`src/rtl/mac_feed_sequencer.sv`:
```
`timescale 1ns/1ps
`default_nettype none
// ============================================================================
// Module  : mac_feed_sequencer
// Purpose : Fill/drain sequencer feeding a systolically skewed row of MACs.
// Rev     : 1.0  initial release
// ============================================================================
module mac_feed_sequencer #(
    parameter int NUM_FIFOS    = 9,
    parameter int DEPTH        = 8,
    parameter int DATA_WIDTH   = 8,
    parameter int FILL_TIMEOUT = 1024
) (
    input  logic                 clk,
    input  logic                 rst_n,
    input  logic                 start,
    input  logic [31:0]          base_addr,
    output logic                 fill,
    output logic [31:0]          fill_addr,
    input  logic [NUM_FIFOS-1:0] fifo_full,
    input  logic [NUM_FIFOS-1:0] fifo_empty,
    output logic [NUM_FIFOS-1:0] fifo_rd_en,
    output logic                 mac_clr,
    output logic [NUM_FIFOS-2:0] mac_en,
    output logic                 busy,
    output logic                 done,
    output logic                 err
);

    localparam int C_NUM_ROWS = NUM_FIFOS - 1;
    localparam int C_LAST_T   = DEPTH + NUM_FIFOS - 2;
    localparam int C_TW       = $clog2(DEPTH + NUM_FIFOS);
    localparam int C_CW       = $clog2(FILL_TIMEOUT) + 1;

    generate
        if (DATA_WIDTH < 1 || DEPTH < 1 || NUM_FIFOS < 2 || FILL_TIMEOUT < 2) begin : g_bad_params
            $error("mac_feed_sequencer: illegal parameter combination");
        end
    endgenerate

    typedef enum logic [2:0] {
        S_IDLE  = 3'd0,
        S_CLR   = 3'd1,
        S_WAIT  = 3'd2,
        S_DRAIN = 3'd3,
        S_DONE  = 3'd4,
        S_ERR   = 3'd5
    } state_t;

    state_t                r_state;
    state_t                w_next_state;
    logic [C_TW-1:0]       r_t;
    logic [C_TW-1:0]       w_next_t;
    logic [C_CW-1:0]       r_cnt;
    logic [C_CW-1:0]       w_next_cnt;
    logic                  w_accept;
    logic                  w_underflow;
    logic [31:0]           w_t_ext;
    logic [NUM_FIFOS-1:0]  w_next_rd;
    logic [NUM_FIFOS-1:0]  r_rd_en;
    logic [C_NUM_ROWS-1:0] r_mac_en;
    logic [31:0]           r_addr;
    logic                  r_fill;
    logic                  r_clr;
    logic                  r_busy;
    logic                  r_done;
    logic                  r_err;

    assign w_underflow = |(r_rd_en & fifo_empty);

    always_comb begin
        w_next_state = r_state;
        w_next_t     = r_t;
        w_next_cnt   = r_cnt;
        w_accept     = 1'b0;
        case (r_state)
            S_IDLE, S_ERR: begin
                if (start) begin
                    w_accept     = 1'b1;
                    w_next_state = S_CLR;
                end
            end
            S_CLR: begin
                w_next_cnt   = '0;
                w_next_state = S_WAIT;
            end
            S_WAIT: begin
                // A complete fill takes priority over a coincident timeout
                if (&fifo_full) begin
                    w_next_t     = '0;
                    w_next_state = S_DRAIN;
                end else if (r_cnt == C_CW'(FILL_TIMEOUT - 1)) begin
                    w_next_state = S_ERR;
                end else begin
                    w_next_cnt = r_cnt + C_CW'(1);
                end
            end
            S_DRAIN: begin
                if (w_underflow) begin
                    w_next_state = S_ERR;
                end else if (r_t == C_TW'(C_LAST_T)) begin
                    w_next_state = S_DONE;
                end else begin
                    w_next_t = r_t + C_TW'(1);
                end
            end
            S_DONE: begin
                w_next_state = S_IDLE;
            end
            default: begin
                w_next_state = S_IDLE;
            end
        endcase
    end

    assign w_t_ext = 32'(w_next_t);

    // Read windows for the upcoming cycle: row k lags the vector FIFO by k
    always_comb begin
        w_next_rd = '0;
        if (w_next_state == S_DRAIN) begin
            for (int k = 0; k < C_NUM_ROWS; k++) begin
                w_next_rd[k] = (w_t_ext >= 32'(k)) && (w_t_ext < 32'(k + DEPTH));
            end
            w_next_rd[C_NUM_ROWS] = (w_t_ext < 32'(DEPTH));
        end
    end

    always_ff @(posedge clk or negedge rst_n) begin
        if (!rst_n) begin
            r_state  <= S_IDLE;
            r_t      <= '0;
            r_cnt    <= '0;
            r_rd_en  <= '0;
            r_mac_en <= '0;
            r_addr   <= '0;
            r_fill   <= 1'b0;
            r_clr    <= 1'b0;
            r_busy   <= 1'b0;
            r_done   <= 1'b0;
            r_err    <= 1'b0;
        end else begin
            r_state <= w_next_state;
            r_t     <= w_next_t;
            r_cnt   <= w_next_cnt;
            r_rd_en <= w_next_rd;
            // mac_en trails rd_en by the FIFO read latency; leaving DRAIN drops it
            r_mac_en <= (w_next_state == S_DRAIN) ? r_rd_en[C_NUM_ROWS-1:0] : '0;
            if (w_accept) begin
                r_addr <= base_addr;
            end
            r_fill <= (w_next_state == S_CLR);
            r_clr  <= (w_next_state == S_CLR);
            r_busy <= (w_next_state == S_CLR) || (w_next_state == S_WAIT) ||
                      (w_next_state == S_DRAIN) || (w_next_state == S_DONE);
            r_done <= (w_next_state == S_DONE);
            r_err  <= (w_next_state == S_ERR);
        end
    end

    assign fill       = r_fill;
    assign fill_addr  = r_addr;
    assign fifo_rd_en = r_rd_en;
    assign mac_clr    = r_clr;
    assign mac_en     = r_mac_en;
    assign busy       = r_busy;
    assign done       = r_done;
    assign err        = r_err;

endmodule
`default_nettype wire

```
`config.mk`:
```
export PLATFORM = ihp-sg13g2
export DESIGN_NAME = mac_feed_sequencer
export DESIGN_NICKNAME = d
export VERILOG_FILES = /design/src/rtl/mac_feed_sequencer.sv
export SDC_FILE = /design/constraint.sdc
export NUM_CORES = 1
export LEC_CHECK = 0
export BUFFER_PORTS_ARGS = -buffer_cell sg13g2_buf_2
export CAP_MARGIN = 0
export CORE_ASPECT_RATIO = 0.8
export CORE_MARGIN = 20
export CORE_UTILIZATION = 56
export DETAILED_ROUTE_END_ITERATION = 10
export PLACE_DENSITY = 0.87
export SYNTH_ARGS = -nofsm -noshare
export SYNTH_HDL_FRONTEND = slang
export SYNTH_SLANG_ARGS = --single-unit
```
`constraint.sdc`:
```
create_clock -name clk -period 4.2 [get_ports clk]
set_input_delay 0.84 -clock clk [delete_from_list [all_inputs] [get_ports clk]]
set_output_delay 0.84 -clock clk [all_outputs]
set_load 0.05 [all_outputs]
```
==> flow_metrics.env <==
export IMPL_worstPathRequired_ns=4.41
export IMPL_start_util_pct=59.3
export IMPL_multi_input_area_um2=2140
export IMPL_area_growth_pct=22.1
export IMPL_cts_htree_levels=4
export IMPL_worstSetupStartpoint="fifo_empty[1]"
export IMPL_p_leak_nw=231
export IMPL_vias=2543
export IMPL_power_share_combinational_pct=37.3
export IMPL_swShare_pct=33.3
export IMPL_power_density_nw_per_um2=406
export IMPL_clk_pin_slew_worst_paths_ns=0.04
export IMPL_timing_rr_end="fill_addr[26]"
export IMPL_relSlewSlack_pct=79.7
export IMPL_highest_layer="Metal4"
export IMPL_drv_fanout=1
export IMPL_holdBufCountCts=0
export IMPL_period_share_pct=64.9
export IMPL_synth_cell_type_count=30
export IMPL_clk_latency_ns=0.33
export IMPL_clock_sinks=71
export IMPL_track_usage_pct=8.14
export IMPL_synth_area_leader_cell="dfrbpq_1"
export IMPL_die_h_um=132
export IMPL_hold_class="flip-flop to flip-flop"
export IMPL_status="finished with violations"
export IMPL_seq_area_frac_synth_pct=58.8
export IMPL_wl_per_cell_um=28.8
export IMPL_ios=107
export IMPL_drcViolationCount=0
export IMPL_grt_overflow=0
export IMPL_cpMaxStageDelayCell="a221oi_1"
export IMPL_finClkSkew_ns=0.00750
export IMPL_nets=469
export IMPL_cts_setup_buffers=0
export IMPL_place_ws_ns=1.20
export IMPL_synth_most_common_cell="dfrbpq_1"
export IMPL_register_area_um2=3480
export IMPL_cp_depth=11
export IMPL_rows=23
export IMPL_instances_no_fill=423
export IMPL_worstPathMaxFanout=8
export IMPL_path_cells="buf_2 -> a22oi_1 -> and2_1 -> nand3b_1 -> a221oi_1 -> nand2b_2 -> nor2b_2 -> buf_1 -> buf_1 -> buf_1 -> mux2_1"
export IMPL_worst_r2r_cell_count=10
export IMPL_grt_pass1_wl_um=18400
export IMPL_path_class="input port to flip-flop"
export IMPL_post_place_cells=397
export IMPL_failed_checks="fanout limit"
export IMPL_path_buf_inv=4
export IMPL_p_int_mw=1.96
export IMPL_routed_wl_metal4_um=206
export IMPL_p_clk_share_pct=16.3
export IMPL_final_setup_viol_count=0
export IMPL_crit_path_end="fill_addr[26]"
export IMPL_vias_per_cell=6.01
export IMPL_worst_setup_path_end_kind="flip-flop"
export IMPL_p_total_mw=2.94
export IMPL_power_frac_seq_pct=46.4
export IMPL_period_needed_ns=2.72
export IMPL_clk_path_buf_depth=2
export IMPL_maxCapViolations=0
export IMPL_tap_cells=0
export IMPL_synth_area_leaders="dfrbpq_1 59%, mux2_1 12%, and2_1 2.6%"
export IMPL_worstMarginPinSlew_ns=0.508
export IMPL_avgSynthCellArea_um2=20.8
export IMPL_switching_power_mw=0.978
export IMPL_critical_path_top_delay_family="buffers and inverters"
export IMPL_portBuffers=106
export IMPL_grt_pass1_vias=2567
export IMPL_slew_viol_final=0
export IMPL_syn_area_um2=5910
export IMPL_grt_max_degree=17
export IMPL_max_freq_mhz=367
export IMPL_ant_nets=0
export IMPL_dpl_cell_area_um2=6780
export IMPL_synth_top_area_share_pct=58.8
export IMPL_cts_tree="built"
export IMPL_crit_arrival_ns=2.93
export IMPL_fin_ws_ns=1.48
export IMPL_wirelength_um=12200
export IMPL_gp_congestion=0.600
export IMPL_post_dp_hpwl_um=9360
export IMPL_fin_setup_tns_ns=0
export IMPL_ys_ff_latch=71
export IMPL_root_buffer="buf_4"
export IMPL_hold_path_cell_count=1
export IMPL_r2r_setup_slack_ns=1.80
export IMPL_die_area_um2=20400
export IMPL_fin_area_um2=7220
export IMPL_ys_flop_type="dfrbpq_1"
export IMPL_metal3WireLength_um=5870
export IMPL_r2r_start="r_t[3]"
export IMPL_grt_setup_unrepaired="no"
export IMPL_netlist_instances=285
export IMPL_nFillCells=396
export IMPL_drt_iter0_drc=144
export IMPL_ir_worst_vdd_uv=4020
export IMPL_core_area_um2=9970
export IMPL_first_pass_iters=4
export IMPL_cp_common_cell="buf_1"
export IMPL_routedLengthmetal2_um=6120
export IMPL_cp_slowest_stage_delay_ns=0.30
export IMPL_n_antenna_cell=0
export IMPL_ys_warn_count=1
export IMPL_synthTopCellsByCount="71 x dfrbpq_1, 39 x mux2_1, 21 x nand2_1"
export IMPL_hold_viol_final=0
export IMPL_grt_antenna_before_repair=0
export IMPL_syn_nets=338
export IMPL_drive_gt1_share_pct=29.8
export IMPL_cts_resized=0
export IMPL_start_kind="input port"
export IMPL_die_w_um=155
export IMPL_cts_made_buffers=17
power groups by stage:
stage | sequential, mW | clock [mW] | combinational, mW
final | 1.36 | 0.478 | 1.09
after CTS | 1.36 | 0.484 | 1.09
after floorplan | 1.65 | 0 | 0.571
after global routing | 1.38 | 0.509 | 1.16
after global placement | 1.36 | 0 | 1.05
after detailed placement | 1.36 | 0 | 1.08
metal layers:
layer / track usage [%] / up-vias
Metal1: - / 1314
Metal2: 19.2 / 1170
Metal3: 13.9 / 59
Metal4: 0 / 0
Metal5: 0 / -
sequential cells by signal (all words and copies together), names as in the netlist:
register    flops
r_t             5
err             1
r_cnt          11
r_state         3
busy            1
mac_en          8
fill_addr      32
mac_clr         1
done            1
fifo_rd_en      8
per-stage QoR:
step	util, %	hold slack, ns
finish	72.4	0.275
global route	72.4	0.283
CTS	72.4	0.276
detailed placement	68.0	0.265
global placement	68.0	0.265
floorplan	-	0.254
logic make-up (layout without fill, tap and decap cells):
logic type,after synthesis,in the layout,share of synthesized area [%]
simple gates,106,106,16.1
compound gates,40,40,6.93
buf+inv,24,162,4.97
mux,39,39,12.0
flops,71,71,58.8
xor+xnor,5,5,1.23
layout by cell type (no fill, tap or decap), types with 3 or more instances in the layout:
cell,instances
inv_1,19
nand3_1,5
buf_1,20
xnor2_1,4
a21o_1,6
nand2_1,21
mux2_1,39
a22oi_1,5
o21ai_1,14
nor4_1,3
a221oi_1,3
nor3_1,5
buf_8,16
nand3b_1,4
or2_1,4
nand4_1,10
and2_1,17
nand2b_1,6
and3_1,3
dfrbpq_1,71
nor2_1,19
buf_2,106
a21oi_1,12
nor2b_1,5
worst min path at each step:
stage               from        end  slack (ns)
2_1_floorplan  r_cnt[10]  r_cnt[10]        0.25
3_3_place_gp   r_cnt[10]  r_cnt[10]        0.26
3_5_place_dp   r_cnt[10]  r_cnt[10]        0.26
4_1_cts        r_cnt[10]  r_cnt[10]        0.28
5_1_grt        r_cnt[10]  r_cnt[10]        0.28
6_report       r_cnt[10]  r_cnt[10]        0.27
cell type report:
type                       instances  area share [%]
sequential                        71            48.2
clock buffer                      17            5.43
multi-input combinational        190            29.7
inverter                          10           0.754
clock inverter                     9           0.678
timing repair buffer             126            15.3
Note: power is estimated with default switching activity, not from simulation.
